This design was run with a modified .lib file in place of the original IHP SG13G2 PDK's. Gate delays, capacitances and power were changed (see the excerpt below), so these are not the results of the original IHP SG13G2. The PDK's .lef, .gds and wire RC files are unchanged.

[config.mk]
export PLATFORM = ihp-sg13g2
export DESIGN_NAME = fsm_seq_detect
export DESIGN_NICKNAME = d
export VERILOG_FILES = /design/src/rtl/fsm_seq_detect.sv
export SDC_FILE = /design/constraint.sdc
export NUM_CORES = 1
export LEC_CHECK = 0
export ABC_AREA = 0
export BUFFER_PORTS_ARGS = -buffer_cell sg13g2_buf_4
export CORE_ASPECT_RATIO = 1.4
export CORE_MARGIN = 20
export CORE_UTILIZATION = 55
export DETAILED_ROUTE_END_ITERATION = 16
export GPL_TIMING_DRIVEN = 0
export LIB_FILES = /design/modified/sg13g2_stdcell_typ_1p20V_25C.lib
export PLACE_DENSITY_LB_ADDON = 0.1
export SLEW_MARGIN = 10
export SYNTH_ARGS = -nofsm -noshare
export SYNTH_HDL_FRONTEND = slang
export SYNTH_SLANG_ARGS = --single-unit
[constraint.sdc]
create_clock -name clk -period 5.2 [get_ports clk]
set_input_delay 1.56 -clock clk [delete_from_list [all_inputs] [get_ports clk]]
set_output_delay 1.56 -clock clk [all_outputs]
set_load 0.02 [all_outputs]
[src/rtl/fsm_seq_detect.sv]
// Programmable serial sequence detector: runtime pattern of 1..MAXLEN bits,
// per-bit don't-care mask, overlapping/non-overlapping mode, saturating match counter.
module fsm_seq_detect #(
  parameter int MAXLEN = 8,
  parameter int CNTW   = 8,
  parameter int LW     = $clog2(MAXLEN + 1)
) (
  input  logic              clk,
  input  logic              clr,
  input  logic              load,
  input  logic [MAXLEN-1:0] pat_in,
  input  logic [MAXLEN-1:0] mask_in,
  input  logic [LW-1:0]     len_in,
  input  logic              ovl_in,
  input  logic              in_valid,
  input  logic              in,
  output logic              match,
  output logic [CNTW-1:0]   match_cnt,
  output logic [1:0]        state,
  output logic              cfg_err
);

  typedef enum logic [1:0] {
    IDLE   = 2'd0,
    FILL   = 2'd1,
    DETECT = 2'd2
  } state_e;

  state_e            state_q, state_d;
  logic [MAXLEN-1:0] sr_q, sr_d;
  logic [LW-1:0]     fill_q, fill_d;
  logic [MAXLEN-1:0] pat_q, pat_d;
  logic [MAXLEN-1:0] mask_q, mask_d;
  logic [LW-1:0]     len_q, len_d;
  logic              ovl_q, ovl_d;
  logic              match_q, match_d;
  logic [CNTW-1:0]   cnt_q, cnt_d;
  logic              cfg_err_q, cfg_err_d;

  logic [MAXLEN-1:0] sr_shift;
  logic [LW-1:0]     fill_inc;
  logic              hit;
  logic              len_ok;

  always_comb begin
    state_d   = state_q;
    sr_d      = sr_q;
    fill_d    = fill_q;
    pat_d     = pat_q;
    mask_d    = mask_q;
    len_d     = len_q;
    ovl_d     = ovl_q;
    match_d   = 1'b0;
    cnt_d     = cnt_q;
    cfg_err_d = cfg_err_q;

    sr_shift = {sr_q[MAXLEN-2:0], in};
    fill_inc = (fill_q == len_q) ? len_q : fill_q + LW'(1);
    len_ok   = (len_in != '0) && (len_in <= LW'(MAXLEN));

    // Window compare on the post-shift register; bits at or above len are ignored.
    hit = 1'b1;
    for (int unsigned i = 0; i < MAXLEN; i++) begin
      if ((LW'(i) < len_q) && mask_q[i] && (sr_shift[i] != pat_q[i])) begin
        hit = 1'b0;
      end
    end

    if (load) begin
      pat_d  = pat_in;
      mask_d = mask_in;
      len_d  = len_in;
      ovl_d  = ovl_in;
      sr_d   = '0;
      fill_d = '0;
      cnt_d  = '0;
      if (len_ok) begin
        state_d   = FILL;
        cfg_err_d = 1'b0;
      end else begin
        state_d   = IDLE;
        cfg_err_d = 1'b1;
      end
    end else if ((state_q != IDLE) && in_valid) begin
      sr_d   = sr_shift;
      fill_d = fill_inc;
      if (fill_inc == len_q) begin
        state_d = DETECT;
        if (hit) begin
          match_d = 1'b1;
          if (cnt_q != '1) begin
            cnt_d = cnt_q + CNTW'(1);
          end
          // Non-overlap: the fill counter alone gates the next compare.
          if (!ovl_q) begin
            fill_d  = '0;
            state_d = FILL;
          end
        end
      end
    end
  end

  always_ff @(posedge clk) begin
    if (!clr) begin
      state_q   <= IDLE;
      sr_q      <= '0;
      fill_q    <= '0;
      pat_q     <= '0;
      mask_q    <= '0;
      len_q     <= '0;
      ovl_q     <= 1'b0;
      match_q   <= 1'b0;
      cnt_q     <= '0;
      cfg_err_q <= 1'b0;
    end else begin
      state_q   <= state_d;
      sr_q      <= sr_d;
      fill_q    <= fill_d;
      pat_q     <= pat_d;
      mask_q    <= mask_d;
      len_q     <= len_d;
      ovl_q     <= ovl_d;
      match_q   <= match_d;
      cnt_q     <= cnt_d;
      cfg_err_q <= cfg_err_d;
    end
  end

  assign match     = match_q;
  assign match_cnt = cnt_q;
  assign state     = state_q;
  assign cfg_err   = cfg_err_q;

endmodule

[ihp-sg13g2_excerpts/config.mk]
# Excerpt of ihp-sg13g2/config.mk
# A value set with ?= is a default, which the design's own settings replace.
export DONT_USE_CELLS += \
sg13g2_lgcp_1 \
sg13g2_sighold \
sg13g2_slgcp_1 \
sg13g2_dfrbp_2
export CORE_MARGIN ?= 17.5
export PLACE_DENSITY ?= 0.65
export MIN_ROUTING_LAYER    ?= Metal2
export MAX_ROUTING_LAYER    ?= Metal5
[ihp-sg13g2_excerpts/tech.lef]
# Excerpt of ihp-sg13g2/lef/sg13g2_tech.lef
LAYER Metal2
  TYPE ROUTING ;
  DIRECTION VERTICAL ;
  PITCH 0.48 ;
  WIDTH 0.20 ;
END Metal2
LAYER Metal3
  TYPE ROUTING ;
  DIRECTION HORIZONTAL ;
  PITCH 0.42 ;
  WIDTH 0.20 ;
END Metal3
LAYER Metal4
  TYPE ROUTING ;
  DIRECTION VERTICAL ;
  PITCH 0.48 ;
  WIDTH 0.20 ;
END Metal4
LAYER Metal5
  TYPE ROUTING ;
  DIRECTION HORIZONTAL ;
  PITCH 0.42 ;
  WIDTH 0.20 ;
END Metal5
# Excerpt of ihp-sg13g2/lef/sg13g2_stdcell.lef
SITE CoreSite
  CLASS CORE ;
  SIZE 0.48 BY 3.78 ;
END CoreSite
[ihp-sg13g2_excerpts/setRC.tcl]
# Excerpt of ihp-sg13g2/setRC.tcl
# Resistance in kohm and capacitance in pF, per um of wire. Final timing uses extracted values instead.
set_layer_rc -layer Metal2 -resistance 2.53519E-03 -capacitance 1.69121E-04
set_layer_rc -layer Metal3 -resistance 1.54329E-03 -capacitance 1.82832E-04
set_layer_rc -layer Metal4 -resistance 6.31424E-04 -capacitance 1.66454E-04
set_layer_rc -layer Metal5 -resistance 6.84051E-04 -capacitance 8.57431E-05
set_wire_rc -signal -resistance 2.07259E-03 -capacitance 1.73072E-04
set_wire_rc -clock -resistance 2.48603E-03 -capacitance 1.44812E-04
[ihp-sg13g2_excerpts/modified/cells.lib]
/* modified .lib: these are not the original PDK's values */
/* An excerpt, not the whole library; the values are the modified ones that the flow read. Cells:
   for some kinds of gate, the type with the most instances after synthesis of the first run. It
   also covers part of the worst setup path after layout of the first run. Some of that path's arcs
   have their delay table, with only the index points near the path's slews and loads. Of an arc's
   conditions, only those that set its delay on the path are kept. Further tables are examples, with
   their first few index points only. Everything else is left out. */
/* /design/modified/sg13g2_stdcell_typ_1p20V_25C.lib (modified) */
library (sg13g2_stdcell_typ_1p20V_25C) {
  delay_model : table_lookup;
  capacitive_load_unit (1,pf);
  leakage_power_unit : "1pW";
  time_unit : "1ns";
  voltage_unit : "1V";
  nom_voltage : 1.2;
  power_lut_template (POWER_7x7ds1) {
    variable_1 : input_transition_time;
    variable_2 : total_output_net_capacitance;
  }
  lu_table_template (TIMING_DELAY_7x7ds1) {
    variable_1 : input_net_transition;
    variable_2 : total_output_net_capacitance;
  }
  power_lut_template (passive_POWER_7x1ds1) {
    variable_1 : input_transition_time;
  }
  cell (sg13g2_a21oi_1) {
    area : 9.072;
    cell_leakage_power : 136.228;
    pin (Y) {
      direction : "output";
      function : "!((A1*A2)+B1)";
      internal_power () {
        related_pin : "B1";
        rise_power (POWER_7x7ds1) {
          index_1 ("0.0186, 0.0966, 0.174");
          index_2 ("0.001, 0.0234, 0.039");
          values ( \
            "0.00165358, 0.00198351, 0.00195307", \
            "0.00160976, 0.00180001, 0.00183542", \
            "0.00172331, 0.00174356, 0.00178744" \
          );
        }
      }
    }
    pin (A1) {
      direction : "input";
      capacitance : 0.00226044;
      rise_capacitance : 0.00223944;
      fall_capacitance : 0.00228144;
    }
    pin (A2) {
      direction : "input";
      capacitance : 0.00228712;
      rise_capacitance : 0.00232187;
      fall_capacitance : 0.00225237;
    }
    pin (B1) {
      direction : "input";
      capacitance : 0.00215872;
      rise_capacitance : 0.0022116;
      fall_capacitance : 0.00210584;
    }
  }
  cell (sg13g2_a22oi_1) {
    area : 10.8486;
    pin (Y) {
      direction : "output";
      function : "!((A1*A2)+(B1*B2))";
      timing () {
        related_pin : "A2";
        timing_sense : negative_unate;
        timing_type : combinational;
        when : "(A1 * B1)";
        cell_fall (TIMING_DELAY_7x7ds1) {
          index_1 ("0.174, 0.3294, 0.6408");
          index_2 ("0.001, 0.0234");
          values ( \
            "0.104065, 0.224011", \
            "0.13488, 0.280722", \
            "0.177903, 0.370325" \
          );
        }
      }
    }
    pin (A1) {
      direction : "input";
      capacitance : 0.00232771;
      rise_capacitance : 0.00231043;
      fall_capacitance : 0.00234499;
    }
    pin (A2) {
      direction : "input";
      capacitance : 0.00232177;
      rise_capacitance : 0.0023603;
      fall_capacitance : 0.00228325;
    }
    pin (B1) {
      direction : "input";
      capacitance : 0.0022784;
      rise_capacitance : 0.00238129;
      fall_capacitance : 0.00217553;
    }
    pin (B2) {
      direction : "input";
      capacitance : 0.00226154;
      rise_capacitance : 0.00230909;
      fall_capacitance : 0.002214;
    }
  }
  cell (sg13g2_and2_1) {
    area : 9.072;
    cell_leakage_power : 183.021;
    pin (X) {
      direction : "output";
      function : "(A*B)";
      timing () {
        related_pin : "A";
        timing_sense : positive_unate;
        timing_type : combinational;
        cell_rise (TIMING_DELAY_7x7ds1) {
          index_1 ("0.0186, 0.0966, 0.174");
          index_2 ("0.001, 0.0234, 0.039");
          values ( \
            "0.0808829, 0.1648, 0.218118", \
            "0.120154, 0.205259, 0.258484", \
            "0.145925, 0.232038, 0.285539" \
          );
        }
      }
    }
    pin (A) {
      direction : "input";
      capacitance : 0.00256799;
      rise_capacitance : 0.00256981;
      fall_capacitance : 0.00256615;
    }
    pin (B) {
      direction : "input";
      capacitance : 0.00256148;
      rise_capacitance : 0.00261539;
      fall_capacitance : 0.00250757;
    }
  }
  cell (sg13g2_buf_1) {
    area : 7.2576;
    cell_leakage_power : 168.785;
    pin (X) {
      direction : "output";
      function : "A";
    }
    pin (A) {
      direction : "input";
      capacitance : 0.00199178;
      rise_capacitance : 0.0020176;
      fall_capacitance : 0.00196596;
    }
  }
  cell (sg13g2_buf_4) {
    area : 14.5152;
    pin (X) {
      direction : "output";
      function : "A";
      timing () {
        related_pin : "A";
        timing_sense : positive_unate;
        timing_type : combinational;
        cell_rise (TIMING_DELAY_7x7ds1) {
          index_1 ("0.0186, 0.0966");
          index_2 ("0.001, 0.0936, 0.156");
          values ( \
            "0.109129, 0.225567, 0.293361", \
            "0.173345, 0.291605, 0.359046" \
          );
        }
      }
    }
    pin (A) {
      direction : "input";
      capacitance : 0.00325789;
      rise_capacitance : 0.0033961;
      fall_capacitance : 0.0031197;
    }
  }
  cell (sg13g2_dfrbpq_1) {
    area : 48.9888;
    cell_leakage_power : 653.46;
    pin (Q) {
      direction : "output";
      function : "IQ";
      timing () {
        related_pin : "CLK";
        timing_sense : non_unate;
        timing_type : rising_edge;
        cell_rise (TIMING_DELAY_7x7ds1) {
          index_1 ("0.0186, 0.0966, 0.174");
          index_2 ("0.001, 0.0234, 0.039");
          values ( \
            "0.275109, 0.389939, 0.466175", \
            "0.341234, 0.457076, 0.533516", \
            "0.386412, 0.50204, 0.578461" \
          );
        }
      }
    }
    pin (CLK) {
      direction : "input";
      capacitance : 0.00268659;
      rise_capacitance : 0.00288027;
      fall_capacitance : 0.00246063;
      internal_power () {
        rise_power (passive_POWER_7x1ds1) {
          index_1 ("0.0186, 0.0966, 0.174");
          values ( \
            "0.00751182, 0.00724914, 0.00726709" \
          );
        }
      }
    }
    pin (D) {
      direction : "input";
      capacitance : 0.00137703;
      rise_capacitance : 0.00136724;
      fall_capacitance : 0.00138683;
    }
    pin (RESET_B) {
      direction : "input";
      capacitance : 0.00493406;
      rise_capacitance : 0.00494369;
      fall_capacitance : 0.00492603;
    }
    ff (IQ,IQN) {
      clear : "RESET_B'";
      clocked_on : "CLK";
      next_state : "D";
    }
  }
  cell (sg13g2_inv_1) {
    area : 5.4432;
    cell_leakage_power : 74.9738;
    pin (Y) {
      direction : "output";
      function : "!(A)";
      timing () {
        related_pin : "A";
        timing_sense : negative_unate;
        timing_type : combinational;
        cell_rise (TIMING_DELAY_7x7ds1) {
          index_1 ("0.0186, 0.0966, 0.174");
          index_2 ("0.001, 0.0234");
          values ( \
            "0.0242663, 0.100178", \
            "0.0470034, 0.150307", \
            "0.058362, 0.190015" \
          );
        }
      }
    }
    pin (A) {
      direction : "input";
      capacitance : 0.00295347;
      rise_capacitance : 0.00300678;
      fall_capacitance : 0.00290018;
    }
  }
  cell (sg13g2_mux2_1) {
    area : 18.144;
    cell_leakage_power : 403.996;
    pin (X) {
      direction : "output";
      function : "(!S*A0)+(S*A1)";
      timing () {
        related_pin : "A0";
        timing_sense : positive_unate;
        timing_type : combinational;
        cell_rise (TIMING_DELAY_7x7ds1) {
          index_1 ("0.0186, 0.0966");
          index_2 ("0.001, 0.0234");
          values ( \
            "0.132974, 0.251837", \
            "0.192748, 0.312171" \
          );
        }
      }
    }
    pin (A0) {
      direction : "input";
      capacitance : 0.00225225;
      rise_capacitance : 0.00228664;
      fall_capacitance : 0.00221784;
    }
    pin (A1) {
      direction : "input";
      capacitance : 0.00233653;
      rise_capacitance : 0.00237079;
      fall_capacitance : 0.00230228;
    }
    pin (S) {
      direction : "input";
      capacitance : 0.00409075;
      rise_capacitance : 0.00412824;
      fall_capacitance : 0.00405326;
    }
  }
  cell (sg13g2_nand2_1) {
    area : 7.2576;
    cell_leakage_power : 87.7452;
    pin (Y) {
      direction : "output";
      function : "!(A*B)";
      timing () {
        related_pin : "A";
        timing_sense : negative_unate;
        timing_type : combinational;
        cell_rise (TIMING_DELAY_7x7ds1) {
          index_1 ("0.0186, 0.0966");
          index_2 ("0.001, 0.0234");
          values ( \
            "0.0274888, 0.105101", \
            "0.0528838, 0.156711" \
          );
        }
      }
      internal_power () {
        related_pin : "B";
        rise_power (POWER_7x7ds1) {
          index_1 ("0.0186, 0.0966, 0.174");
          index_2 ("0.001, 0.0234");
          values ( \
            "0.0017647, 0.00189817", \
            "0.00162669, 0.00177502", \
            "0.00173194, 0.00171923" \
          );
        }
      }
    }
    pin (A) {
      direction : "input";
      capacitance : 0.00210673;
      rise_capacitance : 0.00213718;
      fall_capacitance : 0.00207628;
    }
    pin (B) {
      direction : "input";
      capacitance : 0.00217403;
      rise_capacitance : 0.0022601;
      fall_capacitance : 0.00208795;
    }
  }
  cell (sg13g2_nor2_1) {
    area : 7.2576;
    cell_leakage_power : 144.287;
    pin (Y) {
      direction : "output";
      function : "!(A+B)";
    }
    pin (A) {
      direction : "input";
      capacitance : 0.00288865;
      rise_capacitance : 0.00286157;
      fall_capacitance : 0.00291572;
    }
    pin (B) {
      direction : "input";
      capacitance : 0.00277311;
      rise_capacitance : 0.00284313;
      fall_capacitance : 0.00270307;
    }
  }
  cell (sg13g2_nor3_1) {
    area : 9.072;
    pin (Y) {
      direction : "output";
      function : "!(A+B+C)";
      timing () {
        related_pin : "B";
        timing_sense : negative_unate;
        timing_type : combinational;
        cell_rise (TIMING_DELAY_7x7ds1) {
          index_1 ("0.0966, 0.174");
          index_2 ("0.001, 0.0234");
          values ( \
            "0.170775, 0.529042", \
            "0.198989, 0.575485" \
          );
        }
      }
      timing () {
        related_pin : "C";
        timing_sense : negative_unate;
        timing_type : combinational;
        cell_fall (TIMING_DELAY_7x7ds1) {
          index_1 ("0.0186, 0.0966");
          index_2 ("0.001, 0.0234");
          values ( \
            "0.0422395, 0.129753", \
            "0.0839394, 0.211414" \
          );
        }
      }
    }
    pin (A) {
      direction : "input";
      capacitance : 0.00286043;
      rise_capacitance : 0.00282162;
      fall_capacitance : 0.00289923;
    }
    pin (B) {
      direction : "input";
      capacitance : 0.00287115;
      rise_capacitance : 0.00286202;
      fall_capacitance : 0.00288029;
    }
    pin (C) {
      direction : "input";
      capacitance : 0.00275382;
      rise_capacitance : 0.00282737;
      fall_capacitance : 0.00268027;
    }
  }
  cell (sg13g2_nor4_1) {
    area : 10.8864;
    pin (Y) {
      direction : "output";
      function : "!(A+B+C+D)";
      timing () {
        related_pin : "A";
        timing_sense : negative_unate;
        timing_type : combinational;
        cell_rise (TIMING_DELAY_7x7ds1) {
          index_1 ("0.0186, 0.0966, 0.174");
          index_2 ("0.001, 0.0234, 0.039");
          values ( \
            "0.20509, 0.677206, 1.00177", \
            "0.249855, 0.723351, 1.04873", \
            "0.279681, 0.757528, 1.08356" \
          );
        }
      }
    }
    pin (A) {
      direction : "input";
      capacitance : 0.00283741;
      rise_capacitance : 0.00280478;
      fall_capacitance : 0.00287004;
    }
    pin (B) {
      direction : "input";
      capacitance : 0.00285285;
      rise_capacitance : 0.00284418;
      fall_capacitance : 0.00286151;
    }
    pin (C) {
      direction : "input";
      capacitance : 0.00282371;
      rise_capacitance : 0.00283686;
      fall_capacitance : 0.00281056;
    }
    pin (D) {
      direction : "input";
      capacitance : 0.00269096;
      rise_capacitance : 0.00277824;
      fall_capacitance : 0.00260369;
    }
  }
  cell (sg13g2_o21ai_1) {
    area : 9.072;
    cell_leakage_power : 124.107;
    pin (Y) {
      direction : "output";
      function : "!((A1+A2)*B1)";
      timing () {
        related_pin : "A1";
        timing_sense : negative_unate;
        timing_type : combinational;
        cell_rise (TIMING_DELAY_7x7ds1) {
          index_1 ("0.0186, 0.0966");
          index_2 ("0.001, 0.0234, 0.039");
          values ( \
            "0.118309, 0.39582, 0.585842", \
            "0.168766, 0.453177, 0.643699" \
          );
        }
      }
    }
    pin (A1) {
      direction : "input";
      capacitance : 0.00357384;
      rise_capacitance : 0.00367203;
      fall_capacitance : 0.00347566;
    }
    pin (A2) {
      direction : "input";
      capacitance : 0.00354104;
      rise_capacitance : 0.00373919;
      fall_capacitance : 0.00334288;
    }
    pin (B1) {
      direction : "input";
      capacitance : 0.00340221;
      rise_capacitance : 0.0034976;
      fall_capacitance : 0.00330682;
    }
  }
  cell (sg13g2_or4_2) {
    area : 16.3296;
    cell_leakage_power : 295.948;
    pin (X) {
      direction : "output";
      function : "(A+B+C+D)";
      timing () {
        related_pin : "A";
        timing_sense : positive_unate;
        timing_type : combinational;
        cell_rise (TIMING_DELAY_7x7ds1) {
          index_1 ("0.3294, 0.6408");
          index_2 ("0.001, 0.0468, 0.078");
          values ( \
            "0.238271, 0.333622, 0.384561", \
            "0.322173, 0.426417, 0.476956" \
          );
        }
      }
    }
    pin (A) {
      direction : "input";
      capacitance : 0.00195162;
      rise_capacitance : 0.00195974;
      fall_capacitance : 0.00194349;
    }
    pin (B) {
      direction : "input";
      capacitance : 0.0018963;
      rise_capacitance : 0.0019207;
      fall_capacitance : 0.0018719;
    }
    pin (C) {
      direction : "input";
      capacitance : 0.00187226;
      rise_capacitance : 0.00190929;
      fall_capacitance : 0.00183523;
    }
    pin (D) {
      direction : "input";
      capacitance : 0.00180733;
      rise_capacitance : 0.00188722;
      fall_capacitance : 0.00172743;
    }
  }
  cell (sg13g2_tiehi) {
    area : 7.2576;
    cell_leakage_power : 59.8081;
    pin (L_HI) {
      direction : "output";
      function : "1";
    }
  }
  cell (sg13g2_xor2_1) {
    area : 14.5152;
    cell_leakage_power : 260.592;
    pin (X) {
      direction : "output";
      function : "(A^B)";
      timing () {
        related_pin : "B";
        timing_sense : positive_unate;
        timing_type : combinational;
        when : "!A";
        cell_rise (TIMING_DELAY_7x7ds1) {
          index_1 ("0.0186, 0.0966");
          index_2 ("0.001, 0.0234, 0.039");
          values ( \
            "0.11154, 0.302987, 0.435403", \
            "0.158202, 0.352886, 0.486424" \
          );
        }
      }
    }
    pin (A) {
      direction : "input";
      capacitance : 0.00511329;
      rise_capacitance : 0.00517415;
      fall_capacitance : 0.00505242;
    }
    pin (B) {
      direction : "input";
      capacitance : 0.00457069;
      rise_capacitance : 0.00464293;
      fall_capacitance : 0.00449846;
    }
  }
}
# results with the modified .lib
## The excerpt's cells in the synthesized netlist of the first run

Instances and area:

| cell type | count | area of all instances (µm²) |
|---|---|---|
| dfrbpq_1 | 44 | 2155.5 |
| nand2_1 | 41 | 297.6 |
| a21oi_1 | 38 | 344.7 |
| and2_1 | 11 | 99.8 |
| buf_1 | 10 | 72.6 |
| inv_1 | 10 | 54.4 |
| xor2_1 | 9 | 130.6 |
| o21ai_1 | 9 | 81.6 |
| nor2_1 | 9 | 65.3 |
| nor3_1 | 8 | 72.6 |
| mux2_1 | 7 | 127.0 |
| nor4_1 | 3 | 32.7 |
| or4_2 | 2 | 32.7 |
| buf_4 | 2 | 29.0 |
| a22oi_1 | 2 | 21.7 |
| tiehi | 1 | 7.3 |
| other types (20) | 84 | 1063.2 |
| total | 290 | 4688.3 |

## Slew, load and delay along the final worst setup path of the first run

Extracted parasitics: loads include the wires, and delays are computed at the effective capacitance, not at the whole load.

- Kind: input port to flip-flop
- Input arrival: 1.5600 ns

Arc by arc:

| cell type | arc | edges | wire delay to the input (ns) | input transition (ns) | fanout | load capacitance (pF) | cell delay (ns) |
|---|---|---|---|---|---|---|---|
| buf_4 | A to X | rise to rise | 0.0000 | 0.0001 | 2 | 0.0079 | 0.1025 |
| xor2_1 | B to X | rise to rise | 0.0000 | 0.0379 | 3 | 0.0161 | 0.2524 |
| a22oi_1 | A2 to Y | rise to fall | 0.0003 | 0.2341 | 1 | 0.0040 | 0.1336 |
| nor4_1 | A to Y | fall to rise | 0.0000 | 0.0787 | 2 | 0.0096 | 0.4222 |
| or4_2 | A to X | rise to rise | 0.0000 | 0.4052 | 1 | 0.0059 | 0.2691 |
| buf_4 | A to X | rise to rise | 0.0001 | 0.0489 | 6 | 0.0408 | 0.1839 |
| nor3_1 | C to Y | rise to fall | 0.0003 | 0.0864 | 2 | 0.0115 | 0.1358 |
| nor3_1 | B to Y | fall to rise | 0.0002 | 0.1420 | 1 | 0.0029 | 0.2188 |

- Arrival time: 3.2792 ns
- Data required time: 5.3067 ns
- Path slack: 2.0275 ns

# results with the modified .lib
==> results.toml, run 1 <==
[drt]
ant_nets = 0
dr.pass1.iters = 4
remaining_drc_errors = 0
viasPerCell = 5.76
first_iter_violations = 220
routed_wl_um = 9030
routed-via-count = 2300
wl_per_cell_um = 22.6

[cts]
h-tree-depth = 3
cts_resized = 0
tritoncts = "done"
holdBufCountCts = 0
cts_sinks = 44
cts.clk_slew.worst_paths_ns = 0.07
clk_latency_ns = 0.37
cts_setup_buffers = 0
cts_root_buf = "buf_4"
cts_made_buffers = 9
clock_tree.buffer_depth = 2

[sta]
period_needed_ns = 3.17
setup_tns_ns = 0
drv_fanout = 0
worst_slew_margin_rel_pct = 80.2
min_period_over_period_pct = 61.0
fmax_ghz = 0.315
setup_violations = 0
timing_hold_violations_final = 0
finClkSkew_ns = 0.00869
rsz0062_at_grt = "false"
drv_slew = 0
tightest_slew_ns = 0.497

[die]
start_util_pct = 57.0
coreArea_sq_um = 8230
die_h_um = 149
fp.dieW_um = 118
ios = 38
die_area_sq_um = 17600
n_tap_cell = 0
num_rows = 28

[layout]
seqCellArea_sq_um = 2160
multiInputGateArea_sq_um = 2210
utilization_pct = 70.5
nFillCells = 401
final_nets = 423
drive_gt1_share_pct = 16.8
num_antenna_cells = 0
areaGrowthSynthToFinish_pct = 23.8

[synth]
synth_comb_area_leader = "simple AND/OR/NAND/NOR gates"
syn_inst = 290
synth_compound_area_share_pct = 12.8
syn_area_sq_um = 4690
yosys.area_share.simple_pct = 27.4
syn_area_per_cell_sq_um = 16.2
ys_seq_area_share_pct = 46.0
synth_top_area_share_pct = 46.0
synth_xor_area_share_pct = 3.72
synth_seq_cells = 44
yosysTopAreaCell = "dfrbpq_1"
synth.distinct_cells = 36
synth_ff_type = "dfrbpq_1"
yosysMostFrequentCell = "dfrbpq_1"
synthMuxAreaShare_pct = 3.13
synth_area_leaders = "dfrbpq_1, a21oi_1, nand2_1, nand2b_1, xor2_1"
synth_warnings = 1
synth_common_cells = "dfrbpq_1, nand2_1, a21oi_1"

[power_and_ir_drop]
p_leak_nw = 215
power_density_nw_per_um2 = 90.1
ir_drop_mv = 1.74

[global_route]
grt_pass1_vias = 2230
grt_first_pass_wirelength_um = 14300
grt_start_max_net_pins = 9
antenna_found_initial = 0
grt_usage_pct = 7.49
overflow = 0

[place]
dp_hpwl_um = 7340
gp_congestion = 0.501
port-buffer-count = 37

[worst_setup_path]
end_kind = "flop"
critical_path_class = "in -> reg"
cp_cell_sequence = "buf_4 > xor2_1 > a22oi_1 > nor4_1 > or4_2 > buf_4 > nor3_1 > nor3_1"
crit_fanout = 6
r2r-end = "fill_q[1]"
regToRegSetupSlack_ns = 2.45
r2r_start = "len_q[1]"
required_ns = 5.31
start_kind = "input port"
cpPeakStageDelay_ns = 0.42
arrival_ns = 3.28
slowest_stage = "nor4_1"
rr_worst_depth = 8

[hold_path]
worstHoldStart = "mask_q[5]"
min_path_type = "reg -> reg"
min_path_cells = 2
whs_endpoint = "mask_q[5]"

[run]
cap_violations = 0

[run_status]
status = "finished clean"
-- report_power, final --
group          total [mW]  switching (mW)  internal [mW]
Combinational      0.0644          0.0323         0.0320
Clock               0.139          0.0732         0.0654
Sequential          0.320         0.00412          0.316
Total               0.523           0.110          0.414
-- layout by cell type (no fill, tap or decap), drive strengths merged --
cell type  instances
and4               3
xnor2              3
tiehi             44
or2                1
nand3             11
xor2               9
a21o               5
a22oi              2
nor4               5
nand2             41
dfrbpq            44
o21ai              9
buf               80
and3               4
nor2b              3
inv               14
a221oi             5
nor3              12
or4                3
nand4              3
nor2               9
nand2b            28
and2              11
or3                3
a21oi             39
mux2               8
-- cell type report --
type | instances | area share, %
multi-input combinational | 217 | 38.0
sequential | 44 | 37.1
timing repair buffer | 53 | 11.3
tie | 44 | 5.50
buffer | 18 | 4.56
clock buffer | 9 | 2.25
inverter | 10 | 0.938
clock inverter | 4 | 0.375
-- through the flow --
| stage | setup WS, ns | cells | instance area [sq um] | hold slack [ns] | total power, mW |
|---|---|---|---|---|---|
| after floorplan | 2.07 | 333 | 5000 | 0.443 | 0.363 |
| final | 2.03 | 399 | 5810 | 0.505 | 0.523 |
| after detailed placement | 1.65 | 386 | 5650 | 0.471 | 0.390 |
| after global routing | 1.93 | 399 | 5810 | 0.535 | 0.549 |
| after CTS | 2.04 | 399 | 5810 | 0.509 | 0.528 |
| after global placement | 1.68 | 370 | 5540 | 0.459 | 0.386 |
-- sequential cells by signal, summed over array words and instances, names as in the netlist --
name / cells
mask_q: 8
match_cnt: 8
pat_q: 8
sr_q: 7
fill_q: 4
len_q: 4
state: 2
cfg_err: 1
match: 1
ovl_q: 1
-- cell families after synthesis --
| group | count (synthesis) |
|---|---|
| flops | 44 |
| buf+inv | 28 |
| mux | 8 |
| simple gates | 137 |
| other cells | 1 |
| compound gates | 60 |
| xor+xnor | 12 |
-- worst max-delay path: cells and delay by family --
family	cells	cell delay (ns)
AOI/OAI and AO/OA	1	0.13
xor gates and xnor gates	1	0.25
buffers and inverters	2	0.28
and+or+nand+nor	4	1.05
-- layer usage --
layer	GRT usage [%]	routed length (um)	vias up
Metal3	9.36	3300	78
Metal1	-	-	1202
Metal4	0.304	582	0
Metal5	0	0	-
Metal2	22.2	5150	1020
-- how the worst max path moves through the flow --
stage / start / end / slack (ns) / depth (start not counted)
final: in / fill_q[1] / 2.03 / 8
after global routing: in / fill_q[1] / 1.93 / 8
after CTS: in / fill_q[1] / 2.04 / 8
after detailed placement: in / fill_q[1] / 1.65 / 8
after global placement: in / fill_q[1] / 1.68 / 8
after floorplan: in / match_cnt[2] / 2.07 / 7
Note: power is estimated with default switching activity, not from simulation.
==> inputs of run 2 (changes only) <==
--- a/config.mk
+++ b/config.mk
@@ -5,11 +5,11 @@
 export SDC_FILE = /design/constraint.sdc
 export NUM_CORES = 1
 export LEC_CHECK = 0
-export ABC_AREA = 0
+export ABC_AREA = 1
 export BUFFER_PORTS_ARGS = -buffer_cell sg13g2_buf_4
 export CORE_ASPECT_RATIO = 1.4
 export CORE_MARGIN = 20
-export CORE_UTILIZATION = 55
+export CORE_UTILIZATION = 52
 export DETAILED_ROUTE_END_ITERATION = 16
 export GPL_TIMING_DRIVEN = 0
 export LIB_FILES = /design/modified/sg13g2_stdcell_typ_1p20V_25C.lib
==> constraint.sdc (replaced) <==
create_clock -name clk -period 2.7 [get_ports clk]
set_input_delay 0.81 -clock clk [delete_from_list [all_inputs] [get_ports clk]]
set_output_delay 0.81 -clock clk [all_outputs]
set_load 0.02 [all_outputs]
# results with the modified .lib
==> run 2 against run 1 <==
Flip-flop and latch count unchanged. Largest power group unchanged. Area after synthesis decreased by 2.6%. Clock skew is 0.0035 ns lower. Worst setup slack lost 1.8 ns. Total power rose by 95%. Sequential share of layout area is 1.2 points higher.
==> results.toml, run 2 <==
[synth]
synth_common_cells = "a21oi_1, nand2_1, inv_1"
yosysTopAreaCell = "dfrbpq_1"
yosys.area_share.simple_pct = 21.4
synth_xor_area_share_pct = 1.91
syn_area_per_cell_sq_um = 13.8
synth_compound_area_share_pct = 18.4
synth_warnings = 1
yosysMostFrequentCell = "a21oi_1"
synthMuxAreaShare_pct = 0
syn_area_sq_um = 4570
synth.distinct_cells = 26
synth_seq_cells = 44
synth_ff_type = "dfrbpq_1"
syn_inst = 332
synth_top_area_share_pct = 47.2
synth_comb_area_leader = "simple AND/OR/NAND/NOR gates"
ys_seq_area_share_pct = 47.2
synth_area_leaders = "dfrbpq_1, a21oi_1, nand2_1, inv_1, o21ai_1"

[run_status]
status = "finished clean"

[drt]
first_iter_violations = 142
ant_nets = 0
viasPerCell = 5.41
wl_per_cell_um = 20.5
routed_wl_um = 8930
remaining_drc_errors = 0
dr.pass1.iters = 4
metal4_length_um = 705
wl_metal2_um = 5030
metal3WireLength_um = 3190
routed-via-count = 2355

[die]
num_rows = 28
ios = 38
fp.dieW_um = 119
n_tap_cell = 0
die_h_um = 151
start_util_pct = 54.8
die_area_sq_um = 18000
coreArea_sq_um = 8330

[cts]
clk_latency_ns = 0.37
cts.clk_slew.worst_paths_ns = 0.07
tritoncts = "done"
cts_made_buffers = 9
h-tree-depth = 3
clock_tree.buffer_depth = 2
holdBufCountCts = 0
cts_sinks = 44
cts_root_buf = "buf_4"

[place]
gp_congestion = 0.486
dpl_worst_slack_ns = -0.244
dp_hpwl_um = 7280
port-buffer-count = 35
dp.cells = 422
placed_cell_area_sq_um = 5470

[global_route]
grt_usage_pct = 7.33
grt_first_pass_wirelength_um = 14100
grt_pass1_vias = 2281
overflow = 0
grt_start_max_net_pins = 9
antenna_found_initial = 0

[worst_setup_path]
path_depth = 15
slowest_stage = "dfrbpq_1"
crit_fanout = 8
end_kind = "flop"
cp_common_cell = "nand3_1"
cpPeakStageDelay_ns = 0.38
path_delay_family = "buffers and inverters"
start_kind = "flop"
required_ns = 2.83
rr_worst_depth = 15
path_buf_inv = 7
cp_cell_sequence = "buf_16 > buf_2 > inv_2 > nand2b_1 > a21oi_1 > nand2_2 > nand3_1 > nand2_2 > inv_1 > nand3_1 > inv_2 > buf_8 > buf_1 > nand3_1 > a21oi_1"
arrival_ns = 2.63
critical_path_class = "reg -> reg"

[sta]
setup_violations = 0
rsz0062_at_grt = "false"
tightest_slew_ns = 0.317
fin_ws_ns = 0.198
timing_hold_violations_final = 0
drv_slew = 0
drv_fanout = 0
worst_slew_margin_rel_pct = 87.4
setup_tns_ns = 0
finClkSkew_ns = 0.00518
fin_hold_ws_ns = 0.491
period_needed_ns = 2.50
fmax_ghz = 0.400
min_period_over_period_pct = 92.7

[hold_path]
min_path_cells = 2
min_path_type = "reg -> reg"

[run]
cap_violations = 0

[layout]
areaGrowthSynthToFinish_pct = 23.3
final_nets = 459
layout.cells.non_filler = 435
most-common-layout-cells = "inv_1, a21oi_1, nand2_1"
num_antenna_cells = 0
finalInstanceArea_sq_um = 5630
utilization_pct = 67.6
drive_gt1_share_pct = 14.9
nFillCells = 442

[power_and_ir_drop]
power_density_nw_per_um2 = 181
p_leak_nw = 220
ir_drop_mv = 1.69
power_mw = 1.02
[run 2: cell types whose count changed in the layout (fill, tap and decap cells not counted), moves of 7 or more]
cell,previous run,this run
nand2b_1,28,15
nand2_1,41,56
inv_1,14,59
mux2_1,7,0
nand3_1,11,21
buf_1,26,19
a21oi_1,38,59
nor3_1,8,0
and2_1,11,1
o21ai_1,9,32
[run 2: power by group]
group	total [mW]	internal [mW]	switching, mW
clock	0.268	0.126	0.142
sequential	0.626	0.614	0.0118
combinational	0.126	0.0532	0.0723
[run 2: cells by family (layout without fill, tap and decap cells)]
group	count (synthesis)	after routing
XOR/XNOR	6	6
AO/OA/AOI/OAI	92	92
buffers and inverters	74	134
AND/OR/NAND/NOR	115	115
other	1	44
flip-flops	44	44
[run 2: final timing paths]
kind / from / to / slack, ns
hold reg to reg: mask_q[3] / mask_q[3] / 0.49
hold / removal: mask_q[3] / mask_q[3] / 0.49
setup / recovery: len_q[2] / match_cnt[6] / 0.20
setup reg to reg: len_q[2] / match_cnt[6] / 0.20
[run 2: what timing repair did]
action                                  in CTS  in global routing
setup buffers                                0                  0
resized for setup                            0                  2
endpoints found under the setup margin       0                  8
[run 2: worst reg2reg max path, stage delays in order (launching register included)]
cell	delay, ns
dfrbpq_1	0.38
buf_16	0.16
buf_2	0.18
inv_2	0.06
nand2b_1	0.07
a21oi_1	0.10
nand2_2	0.12
nand3_1	0.09
nand2_2	0.08
inv_1	0.05
nand3_1	0.21
inv_2	0.13
buf_8	0.16
buf_1	0.23
nand3_1	0.14
a21oi_1	0.12
[run 2: cell type report]
class	instances	area, sq um	share of cell area (%)
Sequential cell	44	2160	38.3
Tie cell	44	319	5.67
Clock buffer	9	131	2.32
Inverter	61	343	6.09
Timing Repair Buffer	47	599	10.6
Multi-Input combinational cell	213	1900	33.8
Buffer	13	158	2.80
Clock inverter	4	21.8	0.387
[run 2: metal layers]
metal   part of all wire (%)  GRT usage (%)  up-vias
Metal5                     0              0        -
Metal4                   7.9          0.601        0
Metal1                     -              -     1262
Metal3                    36           8.87       88
Metal2                    56           21.8     1005
==> inputs of run 3 (changes only) <==
--- a/config.mk
+++ b/config.mk
@@ -9,11 +9,11 @@
 export BUFFER_PORTS_ARGS = -buffer_cell sg13g2_buf_4
 export CORE_ASPECT_RATIO = 1.4
 export CORE_MARGIN = 20
-export CORE_UTILIZATION = 52
+export CORE_UTILIZATION = 55
 export DETAILED_ROUTE_END_ITERATION = 16
 export GPL_TIMING_DRIVEN = 0
 export LIB_FILES = /design/modified/sg13g2_stdcell_typ_1p20V_25C.lib
-export PLACE_DENSITY_LB_ADDON = 0.1
+export PLACE_DENSITY = 0.78
 export SLEW_MARGIN = 10
 export SYNTH_ARGS = -nofsm -noshare
 export SYNTH_HDL_FRONTEND = slang
==> constraint.sdc (replaced) <==
create_clock -name clk -period 2.52 [get_ports clk]
set_input_delay 0.756 -clock clk [delete_from_list [all_inputs] [get_ports clk]]
set_output_delay 0.756 -clock clk [all_outputs]
set_load 0.02 [all_outputs]
# results with the modified .lib
==> run 3 against run 2 <==
Cell count is 0.46% higher. Highest routed layer is now Metal5. Non-clock buffer count increased by 2. Largest power group unchanged. Largest cell class unchanged. Maximum frequency up 7.4%. Critical path depth unchanged. Clock skew increased by 0.0022 ns. Critical endpoint unchanged. Worst setup slack lost 0.0067 ns. Utilization increased by 4.5 points. Worst hold slack improved by 0.0052 ns. Register-to-register slack about the same.
==> results.toml, run 3 (synthesis gave the netlist of run 2 again) <==
[run_status]
status = "finished clean"

[worst_setup_path]
crit_fanout = 8
rr_worst_depth = 15
path_depth = 15
end_kind = "flop"
critical_path_class = "reg -> reg"
required_ns = 2.65
cp_cell_sequence = "buf_16 > buf_2 > inv_2 > nand2b_1 > a21oi_1 > nand2_2 > nand3_1 > nand2_2 > inv_1 > nand3_1 > inv_2 > buf_8 > buf_2 > nand3_1 > a21oi_1"
path_buf_inv = 7
cp_common_cell = "nand3_1"
start_kind = "flop"
path_delay_family = "buffers and inverters"
regToRegSetupSlack_ns = 0.19
cpPeakStageDelay_ns = 0.37
slowest_stage = "dfrbpq_2"
arrival_ns = 2.46

[die]
ios = 38
fp.dieW_um = 117
die_h_um = 148
die_area_sq_um = 17300
start_util_pct = 58.2
coreArea_sq_um = 7840
num_rows = 27
n_tap_cell = 0

[cts]
tritoncts = "done"
clock_tree.buffer_depth = 2
cts_made_buffers = 9
h-tree-depth = 3
cts_root_buf = "buf_4"
cts_sinks = 44
cts.clk_slew.worst_paths_ns = 0.07
clk_latency_ns = 0.37
holdBufCountCts = 0

[global_route]
overflow = 0
antenna_found_initial = 0
grt_pass1_vias = 2293
grt_start_max_net_pins = 9
grt_first_pass_wirelength_um = 14000
grt_usage_pct = 7.25

[layout]
drive_gt1_share_pct = 15.6
layout.cells.non_filler = 437
num_antenna_cells = 0
areaGrowthSynthToFinish_pct = 23.7
most-common-layout-cells = "inv_1, a21oi_1, nand2_1"
utilization_pct = 72.1
final_nets = 461
nFillCells = 384

[run]
cap_violations = 0

[drt]
remaining_drc_errors = 0
viasPerCell = 5.34
first_iter_violations = 126
routed_wl_um = 8750
routed-via-count = 2334
wl_per_cell_um = 20.0
dr.pass1.iters = 4
ant_nets = 0

[sta]
drv_slew = 0
worst_slew_margin_rel_pct = 87.2
timing_hold_violations_final = 0
min_period_over_period_pct = 92.4
period_needed_ns = 2.33
tightest_slew_ns = 0.322
setup_tns_ns = 0
fmax_ghz = 0.429
setup_violations = 0
drv_fanout = 0
finClkSkew_ns = 0.00742

[hold_path]
min_path_cells = 2
min_path_type = "reg -> reg"

[place]
dp.cells = 422
dp_hpwl_um = 7090
port-buffer-count = 35
gp_congestion = 0.486

[power_and_ir_drop]
ir_drop_mv = 2.51
power_density_nw_per_um2 = 193
p_leak_nw = 190
[run 3: cell types whose count changed in the layout (fill, tap and decap cells not counted)]
| cell | before | now |
|---|---|---|
| dfrbpq_1 | 44 | 43 |
| dfrbpq_2 | 0 | 1 |
| buf_2 | 3 | 5 |
[run 3: through the flow]
stage / total power [mW] / hold slack, ns / setup WS, ns / cell area [sq um]
3_5_place_dp: 0.815 / 0.467 / -0.365 / 5470
3_3_place_gp: 0.806 / 0.454 / 0.252 / 5390
2_1_floorplan: 0.759 / 0.432 / 0.646 / 4880
5_1_grt: 1.14 / 0.537 / -0.0193 / 5650
6_report: 1.09 / 0.496 / 0.192 / 5650
4_1_cts: 1.09 / 0.500 / 0.0266 / 5630
[run 3: final cells by class]
| class | instances | area, sq um | share of cell area, % |
|---|---|---|---|
| plain buffers | 13 | 158 | 2.79 |
| clock buffers | 9 | 131 | 2.31 |
| clock inverters | 4 | 21.8 | 0.385 |
| inverters | 61 | 343 | 6.07 |
| multi-input cells | 213 | 1900 | 33.7 |
| flip-flops and latches | 44 | 2160 | 38.2 |
| tie cells | 44 | 319 | 5.65 |
| repair buffers | 49 | 617 | 10.9 |
[run 3: worst register-to-register path, stage by stage (launching register included)]
cell and delay (ns):
dfrbpq_2 0.37, buf_16 0.14, buf_2 0.18, inv_2 0.06
nand2b_1 0.07, a21oi_1 0.09, nand2_2 0.12, nand3_1 0.08
nand2_2 0.07, inv_1 0.04, nand3_1 0.19, inv_2 0.13
buf_8 0.15, buf_2 0.18, nand3_1 0.11, a21oi_1 0.11
[run 3: power breakdown]
part | switching (mW) | total [mW] | internal, mW
Clock | 0.151 | 0.286 | 0.135
Combinational | 0.0772 | 0.135 | 0.0576
Sequential | 0.0125 | 0.670 | 0.658
[run 3: worst paths after layout]
check,from,to
worst max register to register,len_q[2],match_cnt[6]
worst min-delay path,mask_q[3],mask_q[3]
worst min register to register,mask_q[3],mask_q[3]
worst max-delay path,len_q[2],match_cnt[6]
[run 3: metal layers]
layer   global-route usage, %  wire length, um  vias to the layer above
Metal1                      -                -                     1267
Metal5                      0               16                        -
Metal3                   9.36             3180                       66
Metal4                 0.0830              376                        4
Metal2                   21.2             5180                      997
[run 3: repair_timing]
action / 4_1_cts / 5_1_grt
gates cloned: 0 / 0
setup buffers: 0 / 2
resized for setup: 1 / 4
setup endpoints to repair: 4 / 14
